This run uses the ASAP7 PDK with modified .lib files. The gates' delay, capacitance and power values were changed, so the results differ from those of the original ASAP7. The other PDK files (.lef, .gds, wire RC) are unchanged.

===== config.mk =====
export PLATFORM = asap7
export DESIGN_NAME = log2_approx
export DESIGN_NICKNAME = d
export VERILOG_FILES = /design/src/rtl/log2_pkg.sv /design/src/rtl/log2_approx.sv
export SDC_FILE = /design/constraint.sdc
export NUM_CORES = 1
export LEC_CHECK = 0
export BUFFER_PORTS_ARGS = -buffer_cell BUFx3_ASAP7_75t_R
export CORE_AREA = 1 1 16.2 11.9
export CORNER = TC
export CTS_CLUSTER_DIAMETER = 8
export CTS_CLUSTER_SIZE = 16
export DETAILED_ROUTE_END_ITERATION = 10
export DIE_AREA = 0 0 17.2 12.9
export PLACE_DENSITY_LB_ADDON = 0.1
export SLEW_MARGIN = 20
export SYNTH_ARGS = -nofsm -noshare
export SYNTH_HDL_FRONTEND = slang
export SYNTH_SLANG_ARGS = --single-unit
export TC_NLDM_LIB_FILES = /design/modified/asap7sc7p5t_AO_RVT_TT_nldm_211120.lib /design/modified/asap7sc7p5t_INVBUF_RVT_TT_nldm_220122.lib /design/modified/asap7sc7p5t_OA_RVT_TT_nldm_211120.lib /design/modified/asap7sc7p5t_SIMPLE_RVT_TT_nldm_211120.lib /design/modified/asap7sc7p5t_SEQ_RVT_TT_nldm_220123.lib

===== constraint.sdc =====
# times in ps, capacitances in fF
create_clock -name clk -period 500 [get_ports clk]
set_clock_uncertainty 15 [all_clocks]
set_input_delay 150 -clock clk [delete_from_list [all_inputs] [get_ports clk]]
set_output_delay 150 -clock clk [all_outputs]
set_load 2 [all_outputs]

===== src/rtl/log2_pkg.sv =====
// Shared types and default sizing for the iterative Mitchell log2 approximator.
package log2_pkg;

  localparam int LOG2_IN_BIT   = 32;
  localparam int LOG2_FRAC_BIT = 8;

  typedef enum logic [1:0] {
    IDLE = 2'd0,
    NORM = 2'd1,
    DONE = 2'd2
  } log2_state_t;

endpackage


===== src/rtl/log2_approx.sv =====
// Mitchell log2 approximation: shifts the operand left one bit per cycle until
// the leading one reaches the MSB, then takes the bits below it as the fraction.
module log2_approx
  import log2_pkg::*;
#(
  parameter int  IN_BIT   = LOG2_IN_BIT,
  parameter int  FRAC_BIT = LOG2_FRAC_BIT,
  localparam int LZ_W     = $clog2(IN_BIT),
  localparam int OUT_W    = LZ_W + FRAC_BIT
) (
  input  logic              clk,
  input  logic              reset,
  input  logic              in_valid,
  output logic              in_ready,
  input  logic [IN_BIT-1:0] in_data,
  output logic              out_valid,
  input  logic              out_ready,
  output logic [OUT_W-1:0]  out_data,
  output logic              out_zero
);

  log2_state_t       state_reg, state_next;
  logic [IN_BIT-1:0] shift_reg, shift_next;
  logic [LZ_W-1:0]   lz_reg, lz_next;
  logic [OUT_W-1:0]  data_reg, data_next;
  logic              zero_reg, zero_next;

  always_ff @(posedge clk or negedge reset) begin
    if (!reset) begin
      state_reg <= IDLE;
      shift_reg <= '0;
      lz_reg    <= '0;
      data_reg  <= '0;
      zero_reg  <= 1'b0;
    end else begin
      state_reg <= state_next;
      shift_reg <= shift_next;
      lz_reg    <= lz_next;
      data_reg  <= data_next;
      zero_reg  <= zero_next;
    end
  end

  always_comb begin
    state_next = state_reg;
    shift_next = shift_reg;
    lz_next    = lz_reg;
    data_next  = data_reg;
    zero_next  = zero_reg;
    case (state_reg)
      IDLE: begin
        if (in_valid) begin
          if (in_data == '0) begin
            data_next  = '0;
            zero_next  = 1'b1;
            state_next = DONE;
          end else begin
            shift_next = in_data;
            lz_next    = '0;
            state_next = NORM;
          end
        end
      end
      NORM: begin
        // A nonzero operand always reaches the MSB by lz = IN_BIT-1, so lz never wraps.
        if (shift_reg[IN_BIT-1]) begin
          data_next  = {LZ_W'(IN_BIT - 1) - lz_reg, shift_reg[IN_BIT-2 -: FRAC_BIT]};
          zero_next  = 1'b0;
          state_next = DONE;
        end else begin
          shift_next = shift_reg << 1;
          lz_next    = lz_reg + 1'b1;
        end
      end
      DONE: begin
        if (out_ready) state_next = IDLE;
      end
      default: state_next = IDLE;
    endcase
  end

  assign in_ready  = (state_reg == IDLE);
  assign out_valid = (state_reg == DONE);
  assign out_data  = data_reg;
  assign out_zero  = zero_reg;

endmodule

===== asap7_excerpts/config.mk =====
# From asap7/config.mk (excerpt)
# A value set with ?= is a default, which the design's own settings replace.
export DONT_USE_CELLS          = *x1p*_ASAP7* *xp*_ASAP7*
export DONT_USE_CELLS          += SDF* ICG*
export MIN_ROUTING_LAYER       ?= M2
export MIN_CLK_ROUTING_LAYER   ?= M4
export MAX_ROUTING_LAYER       ?= M7

===== asap7_excerpts/tech.lef =====
# From asap7/lef/asap7_tech_1x_201209.lef (excerpt)
LAYER M1
  TYPE ROUTING ;
  DIRECTION VERTICAL ;
  PITCH 0.036 ;
  WIDTH 0.018 ;
END M1
LAYER M2
  TYPE ROUTING ;
  DIRECTION HORIZONTAL ;
  WIDTH 0.018 ;
  PITCH 0.045 0.036 ;
END M2
LAYER M3
  TYPE ROUTING ;
  DIRECTION VERTICAL ;
  PITCH 0.036 ;
  WIDTH 0.018 ;
END M3
LAYER M4
  TYPE ROUTING ;
  DIRECTION HORIZONTAL ;
  PITCH 0.048 ;
  WIDTH 0.024 ;
END M4
LAYER M5
  TYPE ROUTING ;
  DIRECTION VERTICAL ;
  PITCH 0.048 ;
  WIDTH 0.024 ;
END M5
LAYER M6
  TYPE ROUTING ;
  DIRECTION HORIZONTAL ;
  PITCH 0.064 ;
  WIDTH 0.032 ;
END M6
LAYER M7
  TYPE ROUTING ;
  DIRECTION VERTICAL ;
  PITCH 0.064 ;
  WIDTH 0.032 ;
  TYPE ROUTING ;
  DIRECTION VERTICAL ;
END M7
# From asap7/lef/asap7sc7p5t_28_R_1x_220121a.lef (excerpt)
SITE asap7sc7p5t
  CLASS CORE ;
  SIZE 0.054 BY 0.270 ;
END asap7sc7p5t

===== asap7_excerpts/setRC.tcl =====
# From asap7/setRC.tcl (excerpt)
# kohm/um and fF/um, for estimates until the routed wires are extracted.
set_layer_rc -layer M2 -resistance 4.62311E-02 -capacitance 1.84542E-01
set_layer_rc -layer M3 -resistance 3.63251E-02 -capacitance 1.53955E-01
set_layer_rc -layer M4 -resistance 2.03083E-02 -capacitance 1.89434E-01
set_layer_rc -layer M5 -resistance 1.93005E-02 -capacitance 1.71593E-01
set_layer_rc -layer M6 -resistance 1.18619E-02 -capacitance 1.76146E-01
set_layer_rc -layer M7 -resistance 1.25311E-02 -capacitance 1.47030E-01
set_wire_rc -signal -resistance 3.23151E-02 -capacitance 1.73323E-01
set_wire_rc -clock -resistance 5.13971E-02 -capacitance 1.44549E-01

===== asap7_excerpts/modified/cells.lib =====
/* modified .lib: these are not the original PDK's values */
/* An excerpt, not the whole library; the values are the modified ones that the flow read. It holds,
   for a selection of cell families, the type with the most instances after synthesis (run 1). Some
   cells of the worst setup path after layout (run 1) are included. Some of that path's arcs have
   their delay table, with only the index points near the path's slews and loads. Further tables are
   examples, with their first few index points only. Units and nominal conditions, the same in each
   file, are given once. Everything else is left out. */
/* /design/modified/asap7sc7p5t_AO_RVT_TT_nldm_211120.lib (modified) */
library (asap7sc7p5t_AO_RVT_TT_nldm_211120) {
  delay_model : table_lookup;
  capacitive_load_unit (1,ff);
  leakage_power_unit : "1pW";
  time_unit : "1ps";
  voltage_unit : "1V";
  nom_voltage : 0.7;
  lu_table_template (delay_template_7x7_x1) {
    variable_1 : input_net_transition;
    variable_2 : total_output_net_capacitance;
  }
  cell (AO32x1_ASAP7_75t_R) {
    area : 0.11664;
    leakage_power () {
      value : 88.0215;
    }
    pin (Y) {
      direction : output;
      function : "(A1 * A2 * A3) + (B1 * B2)";
      timing () {
        related_pin : "A1";
        timing_sense : positive_unate;
        timing_type : combinational;
        cell_rise (delay_template_7x7_x1) {
          index_1 ("5, 10");
          index_2 ("0.72, 1.44");
          values ( \
            "20.1137, 23.4497", \
            "21.2892, 24.674" \
          );
        }
      }
    }
    pin (A1) {
      direction : input;
      capacitance : 0.346655;
    }
    pin (A2) {
      direction : input;
      capacitance : 0.287642;
    }
    pin (A3) {
      direction : input;
      capacitance : 0.321076;
    }
    pin (B1) {
      direction : input;
      capacitance : 0.305705;
    }
    pin (B2) {
      direction : input;
      capacitance : 0.276782;
    }
  }
}
/* /design/modified/asap7sc7p5t_INVBUF_RVT_TT_nldm_220122.lib (modified) */
library (asap7sc7p5t_INVBUF_RVT_TT_nldm_211120) {
  lu_table_template (delay_template_7x7_x1) {
    variable_1 : input_net_transition;
    variable_2 : total_output_net_capacitance;
  }
  power_lut_template (power_template_7x7_x1) {
    variable_1 : input_transition_time;
    variable_2 : total_output_net_capacitance;
  }
  cell (BUFx2_ASAP7_75t_R) {
    area : 0.0729;
    leakage_power () {
      value : 189.632;
    }
    pin (Y) {
      direction : output;
      function : "A";
      internal_power () {
        related_pin : "A";
        rise_power (power_template_7x7_x1) {
          index_1 ("5, 10, 20");
          index_2 ("1.44, 2.88, 5.76");
          values ( \
            "0.205076, 0.214883, 0.223739", \
            "0.200775, 0.209767, 0.219796", \
            "0.191822, 0.197563, 0.204002" \
          );
        }
      }
    }
    pin (A) {
      direction : input;
      capacitance : 0.373995;
    }
  }
  cell (BUFx3_ASAP7_75t_R) {
    area : 0.08748;
    pin (Y) {
      direction : output;
      function : "A";
      timing () {
        related_pin : "A";
        timing_sense : positive_unate;
        timing_type : combinational;
        cell_rise (delay_template_7x7_x1) {
          index_1 ("10, 20");
          index_2 ("1.44, 2.88");
          values ( \
            "28.2282, 32.1801", \
            "33.6588, 37.5715" \
          );
        }
      }
    }
    pin (A) {
      direction : input;
      capacitance : 0.440713;
    }
  }
  cell (INVx1_ASAP7_75t_R) {
    area : 0.04374;
    leakage_power () {
      value : 65.4833;
    }
    pin (Y) {
      direction : output;
      function : "!A";
      timing () {
        related_pin : "A";
        timing_sense : negative_unate;
        timing_type : combinational;
        cell_rise (delay_template_7x7_x1) {
          index_1 ("20, 40, 80");
          index_2 ("0.72, 1.44");
          values ( \
            "14.0278, 18.475", \
            "18.9848, 25.0453", \
            "25.5114, 34.0292" \
          );
        }
      }
    }
    pin (A) {
      direction : input;
      capacitance : 0.613729;
    }
  }
}
/* /design/modified/asap7sc7p5t_OA_RVT_TT_nldm_211120.lib (modified) */
library (asap7sc7p5t_OA_RVT_TT_nldm_211120) {
  lu_table_template (delay_template_7x7_x1) {
    variable_1 : input_net_transition;
    variable_2 : total_output_net_capacitance;
  }
  power_lut_template (power_template_7x7_x1) {
    variable_1 : input_transition_time;
    variable_2 : total_output_net_capacitance;
  }
  cell (OA211x2_ASAP7_75t_R) {
    area : 0.11664;
    leakage_power () {
      value : 171.122;
    }
    pin (Y) {
      direction : output;
      function : "(A1 * B * C) + (A2 * B * C)";
      timing () {
        related_pin : "A1";
        timing_sense : positive_unate;
        timing_type : combinational;
        cell_rise (delay_template_7x7_x1) {
          index_1 ("5, 10, 20");
          index_2 ("1.44, 2.88");
          values ( \
            "30.2171, 35.026", \
            "31.8355, 36.6504", \
            "35.3906, 40.1881" \
          );
        }
      }
      internal_power () {
        related_pin : "C";
        when : "(!A1 * A2 * B)";
        rise_power (power_template_7x7_x1) {
          index_1 ("5, 10");
          index_2 ("1.44, 2.88, 5.76");
          values ( \
            "0.24266, 0.250631, 0.260814", \
            "0.240118, 0.248268, 0.259152" \
          );
        }
      }
    }
    pin (A1) {
      direction : input;
      capacitance : 0.351426;
    }
    pin (A2) {
      direction : input;
      capacitance : 0.372174;
    }
    pin (B) {
      direction : input;
      capacitance : 0.283545;
    }
    pin (C) {
      direction : input;
      capacitance : 0.291207;
    }
  }
}
/* /design/modified/asap7sc7p5t_SIMPLE_RVT_TT_nldm_211120.lib (modified) */
library (asap7sc7p5t_SIMPLE_RVT_TT_nldm_211120) {
  lu_table_template (delay_template_7x7_x1) {
    variable_1 : input_net_transition;
    variable_2 : total_output_net_capacitance;
  }
  cell (AND2x2_ASAP7_75t_R) {
    area : 0.08748;
    leakage_power () {
      value : 142.297;
    }
    pin (Y) {
      direction : output;
      function : "(A * B)";
      timing () {
        related_pin : "B";
        timing_sense : positive_unate;
        timing_type : combinational;
        cell_rise (delay_template_7x7_x1) {
          index_1 ("20, 40, 80");
          index_2 ("1.44, 2.88");
          values ( \
            "38.0624, 43.7169", \
            "46.1132, 51.906", \
            "56.762, 62.6178" \
          );
        }
      }
    }
    pin (A) {
      direction : input;
      capacitance : 0.328662;
    }
    pin (B) {
      direction : input;
      capacitance : 0.357899;
    }
  }
  cell (NAND2x1_ASAP7_75t_R) {
    area : 0.08748;
    leakage_power () {
      value : 74.8131;
    }
    pin (Y) {
      direction : output;
      function : "(!A) + (!B)";
      timing () {
        related_pin : "A";
        timing_sense : negative_unate;
        timing_type : combinational;
        cell_rise (delay_template_7x7_x1) {
          index_1 ("5, 10, 20");
          index_2 ("0.72, 1.44");
          values ( \
            "10.7922, 13.875", \
            "12.5762, 15.7602", \
            "16.3807, 19.5047" \
          );
        }
      }
    }
    pin (A) {
      direction : input;
      capacitance : 0.802048;
    }
    pin (B) {
      direction : input;
      capacitance : 0.802168;
    }
  }
  cell (NOR2x1_ASAP7_75t_R) {
    area : 0.08748;
    leakage_power () {
      value : 81.2422;
    }
    pin (Y) {
      direction : output;
      function : "(!A * !B)";
      timing () {
        related_pin : "A";
        timing_sense : negative_unate;
        timing_type : combinational;
        cell_rise (delay_template_7x7_x1) {
          index_1 ("5, 10, 20");
          index_2 ("0.72, 1.44, 2.88");
          values ( \
            "11.8701, 15.4584, 22.5274", \
            "13.7931, 17.4097, 24.5155", \
            "16.8464, 20.8708, 28.0146" \
          );
        }
      }
    }
    pin (A) {
      direction : input;
      capacitance : 1.00136;
    }
    pin (B) {
      direction : input;
      capacitance : 1.01718;
    }
  }
  cell (OR3x1_ASAP7_75t_R) {
    area : 0.08748;
    leakage_power () {
      value : 89.8957;
    }
    pin (Y) {
      direction : output;
      function : "(A) + (B) + (C)";
      timing () {
        related_pin : "A";
        timing_sense : positive_unate;
        timing_type : combinational;
        cell_rise (delay_template_7x7_x1) {
          index_1 ("5, 10, 20");
          index_2 ("0.72, 1.44");
          values ( \
            "19.0257, 23.4019", \
            "21.422, 25.7899", \
            "25.5332, 29.9117" \
          );
        }
      }
    }
    pin (A) {
      direction : input;
      capacitance : 0.508698;
    }
    pin (B) {
      direction : input;
      capacitance : 0.475633;
    }
    pin (C) {
      direction : input;
      capacitance : 0.475879;
    }
  }
  cell (TIEHIx1_ASAP7_75t_R) {
    area : 0.04374;
    leakage_power () {
      value : 0.94698;
    }
    pin (H) {
      direction : output;
      function : "1";
    }
  }
  cell (XNOR2x2_ASAP7_75t_R) {
    area : 0.16038;
    leakage_power () {
      value : 193.96;
    }
    pin (Y) {
      direction : output;
      function : "(A * B) + (!A * !B)";
      timing () {
        related_pin : "A";
        timing_sense : positive_unate;
        timing_type : combinational;
        when : "B";
        cell_rise (delay_template_7x7_x1) {
          index_1 ("5, 10");
          index_2 ("1.44, 2.88");
          values ( \
            "21.6738, 25.3315", \
            "22.8165, 26.4738" \
          );
        }
      }
    }
    pin (A) {
      direction : input;
      capacitance : 0.807304;
    }
    pin (B) {
      direction : input;
      capacitance : 0.780489;
    }
  }
}
/* /design/modified/asap7sc7p5t_SEQ_RVT_TT_nldm_220123.lib (modified) */
library (asap7sc7p5t_SEQ_RVT_TT_nldm_220123) {
  lu_table_template (delay_template_7x7) {
    variable_1 : input_net_transition;
    variable_2 : total_output_net_capacitance;
  }
  power_lut_template (passive_power_template_7x1) {
    variable_1 : input_transition_time;
  }
  cell (DFFASRHQNx1_ASAP7_75t_R) {
    area : 0.37908;
    leakage_power () {
      value : 346.266;
    }
    pin (QN) {
      direction : output;
      function : "IQN";
      timing () {
        related_pin : "CLK";
        timing_sense : non_unate;
        timing_type : rising_edge;
        cell_fall (delay_template_7x7) {
          index_1 ("20, 40");
          index_2 ("1.44, 2.88, 5.76");
          values ( \
            "80.9176, 92.5519, 109.744", \
            "88.1688, 99.8066, 117.004" \
          );
        }
      }
    }
    pin (CLK) {
      direction : input;
      capacitance : 0.310142;
      internal_power () {
        when : "(!D * !RESETN * !SETN * !QN)";
        rise_power (passive_power_template_7x1) {
          index_1 ("5, 10, 20");
          values ( \
            "0.464604, 0.459548, 0.451057" \
          );
        }
      }
    }
    pin (D) {
      direction : input;
      capacitance : 0.376325;
    }
    pin (RESETN) {
      direction : input;
      capacitance : 0.495659;
    }
    pin (SETN) {
      direction : input;
      capacitance : 0.723232;
    }
    ff (IQN,IQNN) {
      clear : "!SETN";
      clocked_on : "CLK";
      next_state : "!D";
      preset : "!RESETN";
    }
  }
}

The following results are with the modified .lib, not the original.
## Use of the excerpt's cells after synthesis (run 1)

Instances and area:

| library cell | number | total area (µm²) |
|---|---|---|
| DFFASRHQNx1 | 53 | 20.091 |
| BUFx2 | 50 | 3.645 |
| INVx1 | 50 | 2.187 |
| NAND2x1 | 36 | 3.149 |
| OR3x1 | 35 | 3.062 |
| OA211x2 | 33 | 3.849 |
| AO32x1 | 30 | 3.499 |
| AND2x2 | 16 | 1.400 |
| NOR2x1 | 9 | 0.787 |
| BUFx3 | 2 | 0.175 |
| XNOR2x2 | 1 | 0.160 |
| TIEHIx1 | 1 | 0.044 |
| other types (16) | 147 | 18.385 |
| total | 463 | 60.434 |

## Slew, load and delay along the final worst setup path (run 1)

Extracted parasitics: loads include the wires, and delays are computed at the effective capacitance, not at the whole load.

- Path kind: reg2out
- Launch clock arrival: 97.1 ps

Arcs:

| library cell | pins | transitions | input wire delay (ps) | input transition (ps) | fanout | load capacitance (fF) | arc delay (ps) |
|---|---|---|---|---|---|---|---|
| DFFASRHQNx1 | CLK -> QN | rise -> fall | 0.0 | 39.4 | 7 | 3.86 | 105.2 |
| INVx1 | A -> Y | fall -> rise | 0.3 | 58.9 | 2 | 0.91 | 24.0 |
| AND2x2 | B -> Y | rise -> rise | 0.0 | 27.0 | 2 | 1.04 | 39.3 |
| BUFx3 | A -> Y | rise -> rise | 0.1 | 17.9 | 1 | 2.35 | 34.9 |

- Arrival: 301.3 ps
- Required time: 335.0 ps
- Path slack: 33.7 ps

The following results are with the modified .lib, not the original.
==> run metrics, run 1 <==
Routed wire per std cell 2.44 µm; CP max stage cell DFFASRHQNx1; root buf cell BUFx4; final instance area 63.4 µm²; Mapped Cells 463; max reg flops 32; Synth Flop Type DFFASRHQNx1; Achievable Freq 2.14 GHz; setup violators final 0; worst hold stages 2; PD cells 17900 nW/µm²; Post-DRT Antenna Nets 0; Logic pwr share 57.9%; share of the synthesized area in the top cell type 33.2%; Synth area leader DFFASRHQNx1; outcome complete, no violations; M2 GRT Util 18.3%; Mean Syn Cell Area 0.131 µm²; Seq pwr share 36.4%; number of diodes 0; Reg2Reg Depth 5; pin count of the biggest net entering global routing 54; TritonRoute pass-1 iters 4; die area 222 µm²; Max-cap violations 0; normalized max-slew margin 32.5%; post-DP HPWL 950 µm; DIE WIDTH 17.2 µm; # rows 40; sequential-to-total area share from yosys stat 33.2%; Via density 7.62; area delta synth->final 4.95%; Max Fanout on Critical Path 7; TritonCTS Sinks 53; Cell Area, Placed 62.6 µm²; nature of the critical path endpoint output port; M3 usage 15.3%; final setup TNS 0 ps; slowest stage delay, CP 105 ps; Iteration-0 DRC Markers 169; first-pass GRT wire length 2180 µm; starting density of the core 36.9%; crit start category register; clock transition at the registers of the reported paths 40 ps; ys async rst share 100%; number of remaining DRC errors 0; mapped cell area 60.4 µm²; non-filler cells, final 581; GRT Overall Usage 7.72%; ranking of synthesized cells by area DFFASRHQNx1, BUFx6f, OA22x2, OA211x2, BUFx2; Hold-fix buffers, CTS 0; grt ovf 0; Arr. time, crit path 301 ps; Post-CTS Resized 0; DRT Wirelength 1420 µm; Final Util 38.7%; Post-synth top cells DFFASRHQNx1, BUFx2, INVx1; CTS tree built; Tcrit/Tclk final 93.3%; Leak 0.0488 µW; Clk pwr share 5.6%; slew of the pin with the lowest slew margin 216 ps; I/O pin count 52; number of H-tree levels 2; post-synthesis register bit count 53; clock buffer depth 2; Psw 287 µW; Warnings, synthesis 1; core area 164 µm²; Die Y 12.9 µm; crit-path cells INVx1 -> AND2x2 -> BUFx3; r2r startpoint state_reg[0]$_DFFE_PN0P_; Tmin final 466 ps; routability cong. 0.537; Int Pwr 848 µW; routed via count 4429; share of layout cells above drive strength 1 38.7%; gr busiest metal M2; Unique masters post-synth 28; Post-CTS Setup Repair Bufs 0; switching share of power 25.3%; Clock Latency Late Sink 97 ps; worst ir drop on vdd 4370 µV; Layout Nets 536; M4 usage 1.92%; hold crit path type input port to register; Slew Limit Fails 0; vias in the first global route 4194; critical path type register to output port; Final Hold Fails 0; most frequent cell after synthesis DFFASRHQNx1; Min-Delay Startpoint in_data[0]; Worst Path Required 335 ps; cts bufs inserted 5; Fill cells 850; CP startpoint state_reg[1]$_DFFE_PN0P_; placed insts 573; Tot Pwr 1130 µW; Port-buffer cells 51; RSZ-0062 raised after global routing no
final timing paths:
| kind | end | slack (ps) |
|---|---|---|
| min in group asynchronous | out_data[4]$_DFFE_PN0P_ | 67 |
| max in group asynchronous | shift_reg[21]$_DFFE_PN0P_ | 360 |
| worst min-delay path | shift_reg[0]$_DFFE_PN0P_ | 53 |
| worst max-delay path | out_valid | 34 |
| worst max register to register | shift_reg[4]$_DFFE_PN0P_ | 69 |
| worst min register to register | lz_reg[4]$_DFFE_PN0P_ | 65 |
through the flow:
| stage | worst slack [ps] | hold WS, ps |
|---|---|---|
| after floorplan | 22.9 | 64.6 |
| after global routing | 17.0 | 45.4 |
| after detailed placement | 0.0319 | 70.3 |
| final | 33.7 | 52.8 |
| after CTS | 27.5 | 48.0 |
| after global placement | 1.46 | 67.2 |
cells in the final DEF (no fill, tap or decap), drive strengths merged:
cell type	netlist	layout
OR4	9	9
BUF	88	72
AO221	1	1
OA22	30	30
AOI21	3	3
INV	50	52
XNOR2	1	1
AOI211	1	1
OR2	5	5
NOR2	9	9
OA211	33	33
AND4	1	1
AND3	5	5
NAND2	36	36
AO32	30	30
AO21	6	6
OA21	32	32
OAI21	3	3
AND2	18	18
AO22	12	12
OAI22	1	1
TIEHI	1	53
OR3	35	35
DFFASRHQN	53	53
power groups by stage:
| stage | Combinational [µW] | Clock [µW] | Sequential, µW |
|---|---|---|---|
| 2_1_floorplan | 771 | 0 | 413 |
| 3_3_place_gp | 649 | 0 | 422 |
| 3_5_place_dp | 654 | 0 | 422 |
| 4_1_cts | 655 | 66.2 | 414 |
| 5_1_grt | 685 | 69.8 | 418 |
| 6_report | 658 | 63.9 | 413 |
per-layer routing:
metal	up-vias	part of all wire [%]	routed length (µm)
M7	-	0	0
M6	0	0	0
M5	0	3.7	52
M4	59	6.3	89
M3	229	47	671
M2	2520	43	603
M1	1621	-	-
cells by family (layout without fill, tap and decap cells):
family | after synthesis | after routing | share of synthesized area [%]
AOI/OAI and AO/OA | 152 | 152 | 30.2
buffers and inverters | 138 | 124 | 18.6
and+or+nand+nor | 118 | 118 | 17.6
DFF | 53 | 53 | 33.2
other | 1 | 53 | 0.0724
xor gates and xnor gates | 1 | 1 | 0.265
worst max-delay path, delay by kind of cell, from the launching register on:
family | cells | cell delay [ps]
buffers and inverters | 2 | 59
flip-flops | 1 | 105
AND/OR/NAND/NOR | 1 | 39
final cells by class:
| type | instances | area, µm² | share of cell area, % |
|---|---|---|---|
| inverter | 50 | 2.19 | 3.45 |
| clock buffer | 6 | 0.714 | 1.13 |
| tap | 80 | 2.33 | 3.68 |
| clock inverter | 2 | 0.0875 | 0.138 |
| sequential | 53 | 20.1 | 31.7 |
| timing repair buffer | 66 | 6.65 | 10.5 |
| multi-input combinational | 271 | 29.0 | 45.8 |
| tie | 53 | 2.32 | 3.66 |
No activity file was read; power rests on OpenSTA's default activity.
==> inputs of run 2 (changes only) <==
--- a/config.mk
+++ b/config.mk
@@ -5,13 +5,15 @@
 export SDC_FILE = /design/constraint.sdc
 export NUM_CORES = 1
 export LEC_CHECK = 0
+export ABC_AREA = 1
 export BUFFER_PORTS_ARGS = -buffer_cell BUFx3_ASAP7_75t_R
-export CORE_AREA = 1 1 16.2 11.9
+export CORE_AREA = 1 1 14.3 10.5
 export CORNER = TC
 export CTS_CLUSTER_DIAMETER = 8
 export CTS_CLUSTER_SIZE = 16
 export DETAILED_ROUTE_END_ITERATION = 10
-export DIE_AREA = 0 0 17.2 12.9
+export DIE_AREA = 0 0 15.3 11.5
+export GPL_TIMING_DRIVEN = 1
 export PLACE_DENSITY_LB_ADDON = 0.1
 export SLEW_MARGIN = 20
 export SYNTH_ARGS = -nofsm -noshare
The following results are with the modified .lib, not the original.
==> run 2 against run 1 <==
Against the previous run:
- sequential cell count is the same
- highest routed layer unchanged
- sequential share of layout area is 5.0 points higher
- setup slack gained 28 ps
- wire length down 33%
- die area decreased by 21%
- first-iteration DRC count shrank 66%
- global-route usage is 0.91 points lower
- critical path depth unchanged
- non-clock buffer count down 9
- clock-buffer cell count stayed put
- power fell by 26%
==> run metrics, run 2 <==
outcome complete, no violations; grt ovf 0 (unchanged); hold crit path type register to register; final setup TNS 0 ps (unchanged); number of remaining DRC errors 0 (unchanged); commonest non-fill, non-tap cell in the layout AOI21x1; Synth area leader DFFASRHQNx1; Seq pwr share 48.9% (+13 points); worst ir drop on vdd 2760 µV (-37%); die area 176 µm² (-21%); Synth Flop Type DFFASRHQNx1; Max-cap violations 0 (unchanged); Worst Path Required 335 ps (about the same); post-synthesis register bit count 53 (unchanged); mapped cell area 45.9 µm² (-24%); simple-gate share of the synthesized area 13.2% (-4.4 points); vias in the first global route 3037 (-28%); Clock Latency Late Sink 96 ps (about the same); Tmin final 438 ps (-27.9 ps); Clk pwr share 7.6% (+2.0 points); CP max stage cell DFFASRHQNx1; Layout Nets 465 (-13%); Arr. time, crit path 273 ps (-28 ps); Final Hold Fails 0 (unchanged); ranking of synthesized cells by area DFFASRHQNx1, AOI21x1, AO22x1, INVx1, NOR2x1; share of the synthesized area in the top cell type 43.8% (+11 points); DIE WIDTH 15.3 µm (-11%); Fill cells 663 (-22%); cts bufs inserted 5 (unchanged); crit-path cells INVx2 -> NOR2x1 -> BUFx3; Mean Syn Cell Area 0.137 µm² (+5.3%); area delta synth->final 19.2%; DRT Wirelength 946 µm (-33%); core area 121 µm² (-26%); clock transition at the registers of the reported paths 39 ps (about the same); adder-cell share of the synthesized area 0% (unchanged); compound-gate portion of the synthesized area 31.9% (+1.7 points); Port-buffer cells 51 (unchanged); Post-CTS Setup Repair Bufs 0 (unchanged); sequential cell area 20.1 µm² (unchanged); Warnings, synthesis 1 (unchanged); TritonRoute pass-1 iters 2 (-2); setup violators final 0 (unchanged); most frequent cell after synthesis AOI21x1; critical path type register to output port; Psw 239 µW (-17%); Tot Pwr 845 µW (-26%); CTS tree built; Achievable Freq 2.28 GHz (+6.4%); # rows 34 (-15%); Die Y 11.5 µm (-11%); Int Pwr 606 µW (-29%); normalized max-slew margin 35.9% (+3.4 points); routability cong. 0.525 (-2.3%); routed via count 3216 (-27%); Leak 0.0375 µW (-23%); pin count of the biggest net entering global routing 54 (unchanged); sequential-to-total area share from yosys stat 43.8% (+11 points); first-pass GRT wire length 1520 µm (-30%); Post-DRT Antenna Nets 0 (unchanged); root buf cell BUFx4; Mapped Cells 334 (-28%); Hold-fix buffers, CTS 0 (unchanged); GRT Overall Usage 6.81% (-0.91 points); Routed wire per std cell 1.90 µm (-22%); share of layout cells above drive strength 1 19.1% (-20 points); post-DP HPWL 664 µm (-30%); footprint of the multi-input gates 20.8 µm² (-28%); Cell Area, Placed 53.9 µm² (-14%); Iteration-0 DRC Markers 57 (-66%); I/O pin count 52 (unchanged); TritonCTS Sinks 53 (unchanged); PD cells 15500 nW/µm² (-14%); RSZ-0062 raised after global routing no; starting density of the core 37.8% (+0.91 points); largest family of logic cells by synthesized area compound AO/OA/AOI/OAI gates; final instance area 54.7 µm² (-14%); Logic pwr share 43.5% (-14 points); Post-CTS Resized 0 (unchanged); clock buffer depth 2 (unchanged); Via density 6.46 (-15%); slew of the pin with the lowest slew margin 205 ps (-10.9 ps); nature of the critical path endpoint output port; XOR/XNOR Fraction of Synth Area 0.349% (+0.084 points); number of diodes 0 (unchanged); crit start category register; slowest stage delay, CP 93 ps (-12 ps); Slew Limit Fails 0 (unchanged); max reg flops 32 (unchanged); Tcrit/Tclk final 87.7% (-5.6 points); Unique masters post-synth 22 (-21%); ys async rst share 100% (unchanged); Max Fanout on Critical Path 5 (-2); number of H-tree levels 2 (unchanged); switching share of power 28.3% (+3.0 points); most frequent cells in the layout AOI21x1, INVx1, DFFASRHQNx1, TIEHIx1, BUFx3; Post-synth top cells AOI21x1, INVx1, DFFASRHQNx1
==> run 2: power groups by stage <==
| stage | clock (µW) | combinational [µW] | sequential, µW |
|---|---|---|---|
| after global routing | 68.7 | 391 | 418 |
| after floorplan | 0 | 308 | 413 |
| final | 64.3 | 368 | 413 |
| after detailed placement | 0 | 372 | 423 |
| after CTS | 65.8 | 372 | 414 |
| after global placement | 0 | 359 | 423 |
==> run 2: final timing paths <==
check | from | endpoint | slack [ps] | depth (start not counted)
min | shift_reg[15]$_DFFE_PN0P_ | shift_reg[15]$_DFFE_PN0P_ | 47 | 1
min reg2reg | shift_reg[15]$_DFFE_PN0P_ | shift_reg[15]$_DFFE_PN0P_ | 47 | 1
max in group asynchronous | reset | shift_reg[20]$_DFFE_PN0P_ | 359 | 1
max reg2reg | state_reg[0]$_DFFE_PN0P_ | lz_reg[0]$_DFFE_PN0P_ | 84 | 6
max | state_reg[0]$_DFFE_PN0P_ | out_valid | 62 | 3
min in group asynchronous | reset | out_data[3]$_DFFE_PN0P_ | 68 | 1
==> run 2: cell families after synthesis <==
kind of cell / after synthesis
buffers and inverters: 90
DFF: 53
AOI/OAI and AO/OA: 122
and+or+nand+nor: 67
other: 1
xor gates and xnor gates: 1
==> run 2: critical path, delay by kind of cell (launching register included) <==
| family | cells | cell delay (ps) |
|---|---|---|
| buf+inv | 2 | 70 |
| flops | 1 | 93 |
| simple gates | 1 | 16 |
==> run 2: per-layer routing <==
metal / up-vias / global-route usage (%) / wire length [µm]
M1: 1218 / - / -
M2: 1818 / 18.5 / 447
M3: 150 / 11.3 / 393
M4: 30 / 2.30 / 73
M5: 0 / 1.77 / 31
M6: 0 / 0 / 0
M7: - / 0 / 0
==> run 2: cell type report <==
| cell class | count | share of cell area, % |
|---|---|---|
| Tie cell | 53 | 4.24 |
| Tap cell | 68 | 3.62 |
| Clock buffer | 6 | 1.31 |
| Multi-Input combinational cell | 190 | 38.1 |
| Clock inverter | 2 | 0.213 |
| Sequential cell | 53 | 36.7 |
| Inverter | 69 | 5.81 |
| Timing Repair Buffer | 57 | 9.97 |
==> run 2: stage by stage <==
step	utilization, %	instances	setup WS (ps)	hold WS (ps)
2_1_floorplan	-	386	128	49.3
3_3_place_gp	44.0	488	47.6	51.1
3_5_place_dp	44.4	490	46.4	51.4
4_1_cts	45.0	498	56.3	48.0
5_1_grt	45.0	498	44.8	50.1
6_report	45.0	498	61.6	47.3
==> inputs of run 3 (changes only) <==
--- a/config.mk
+++ b/config.mk
@@ -15,6 +15,7 @@
 export DIE_AREA = 0 0 15.3 11.5
 export GPL_TIMING_DRIVEN = 1
 export PLACE_DENSITY_LB_ADDON = 0.1
+export RECOVER_POWER = 25
 export SLEW_MARGIN = 20
 export SYNTH_ARGS = -nofsm -noshare
 export SYNTH_HDL_FRONTEND = slang
The following results are with the modified .lib, not the original.
==> run 3 against run 2 <==
Against the previous run:
- cell area about the same
- setup slack unchanged
- critical endpoint unchanged
- critical path depth stayed put
- cell count unchanged
==> run metrics, run 3 (synthesized netlist as in run 2, its figures left out) <==
number of remaining DRC errors 0 (unchanged); DIE WIDTH 15.3 µm (unchanged); normalized max-slew margin 6.55% (-29 points); final setup TNS 0 ps (unchanged); commonest non-fill, non-tap cell in the layout AOI21x1; Hold-fix buffers, CTS 0 (unchanged); Clk pwr share 7.6% (about the same); vias in the first global route 3037 (unchanged); Via density 6.46 (unchanged); number of diodes 0 (unchanged); Arr. time, crit path 273 ps (about the same); Logic pwr share 43.5% (about the same); Achievable Freq 2.28 GHz (unchanged); Min-Delay Startpoint shift_reg[15]$_DFFE_PN0P_; routability cong. 0.525 (unchanged); area delta synth->final 19.2% (about the same); core area 121 µm² (unchanged); number of H-tree levels 2 (unchanged); Worst Path Buf+Inv 2 (unchanged); critical path's top delay family flip-flops; RSZ-0062 raised after global routing no; Post-CTS Setup Repair Bufs 0 (unchanged); outcome complete, no violations; Iteration-0 DRC Markers 57 (unchanged); GRT Overall Usage 6.81% (unchanged); CP startpoint state_reg[0]$_DFFE_PN0P_; Psw 239 µW (unchanged); post-DP HPWL 664 µm (unchanged); Tmin final 438 ps (unchanged); Die Y 11.5 µm (unchanged); Routed wire per std cell 1.90 µm (unchanged); CTS tree built; Clock Latency Late Sink 96 ps (about the same); Post-CTS Resized 0 (unchanged); Layout Nets 465 (unchanged); crit start category register; clock buffer depth 2 (unchanged); I/O pin count 52 (unchanged); # rows 34 (unchanged); clock transition at the registers of the reported paths 39 ps (about the same); share of layout cells above drive strength 1 19.1% (unchanged); first-pass GRT wire length 1520 µm (unchanged); root buf cell BUFx4; DRT Wirelength 946 µm (unchanged); final instance area 54.7 µm² (about the same); Post-DRT Antenna Nets 0 (unchanged); pin count of the biggest net entering global routing 54 (unchanged); most frequent cells in the layout AOI21x1, INVx1, DFFASRHQNx1, TIEHIx1, BUFx3; nature of the critical path endpoint output port; PD cells 15500 nW/µm² (about the same); Final Hold Fails 0 (unchanged); critical path type register to output port; crit-path cells INVx2 -> NOR2x1 -> BUFx3; Leak 0.0375 µW (-0.13%); Cell Area, Placed 53.9 µm² (unchanged); CP max stage cell DFFASRHQNx1; r2r setup slk 84 ps (about the same); setup violators final 0 (unchanged); TritonRoute pass-1 iters 2 (unchanged); Hold WS 47.3 ps (unchanged); Int Pwr 606 µW (about the same); TritonCTS Sinks 53 (unchanged); Max Fanout on Critical Path 5 (unchanged); Worst Path Required 335 ps (about the same); Max-cap violations 0 (unchanged); routed via count 3216 (unchanged); Tcrit/Tclk final 87.7% (unchanged); max reg flops 32 (unchanged); Slew Limit Fails 0 (unchanged); slowest stage delay, CP 93 ps (about the same); slew of the pin with the lowest slew margin 299 ps (+93.9 ps); hold crit path type register to register; cts bufs inserted 5 (unchanged); worst ir drop on vdd 2760 µV (about the same); r2r startpoint state_reg[0]$_DFFE_PN0P_; switching share of power 28.3% (about the same); grt ovf 0 (unchanged); Port-buffer cells 51 (unchanged); starting density of the core 37.8% (unchanged); die area 176 µm² (unchanged); Seq pwr share 48.9% (about the same)
==> run 3: cell types whose count changed in the layout (fill, tap and decap cells not counted) <==
cell,change
BUFx2,+1
BUFx3,-1
==> run 3: worst register-to-register path: cells and delay by family, from the launching register on <==
family                 cells  stage delay, ps
AO/OA/AOI/OAI              1              11
buffers and inverters      3             166
flip-flops                 1              93
AND/OR/NAND/NOR            2             108
==> run 3: power groups by stage <==
stage / clock network [µW] / registers [µW] / logic [µW]
after floorplan: 0 / 413 / 308
after global placement: 0 / 423 / 359
after detailed placement: 0 / 423 / 372
after CTS: 65.8 / 414 / 372
after global routing: 68.7 / 418 / 391
final: 64.3 / 414 / 368
==> run 3: path summary, 6_finish.rpt <==
path                                        endpoint  cells after the start
setup / recovery                           out_valid                      3
hold / removal             shift_reg[15]$_DFFE_PN0P_                      1
setup reg to reg               lz_reg[0]$_DFFE_PN0P_                      6
hold reg to reg            shift_reg[15]$_DFFE_PN0P_                      1
max in group asynchronous  shift_reg[20]$_DFFE_PN0P_                      1
min in group asynchronous    out_data[3]$_DFFE_PN0P_                      1
==> run 3: layout make-up <==
type	instances	area (µm²)
tie cells	53	2.32
fillers	664	66.8
clock inverters	2	0.117
inverters	69	3.18
repair buffers	57	5.44
flip-flops and latches	53	20.1
well taps	68	1.98
multi-input cells	190	20.8
clock buffers	6	0.714
==> run 3: metal layers <==
layer | global-route usage (%) | wire, µm
M2 | 18.5 | 447
M3 | 11.3 | 393
M4 | 2.30 | 73
M5 | 1.77 | 31
M6 | 0 | 0
M7 | 0 | 0
==> run 3: stage by stage <==
step                util, %  power, µW  cells  worst slack, ps
floorplan                 -        721    386              128
global placement       44.0        782    488             47.6
detailed placement     44.4        794    490             46.4
CTS                    45.0        852    498             56.3
global route           45.0        877    498             44.8
finish                 45.0        845    498             61.6
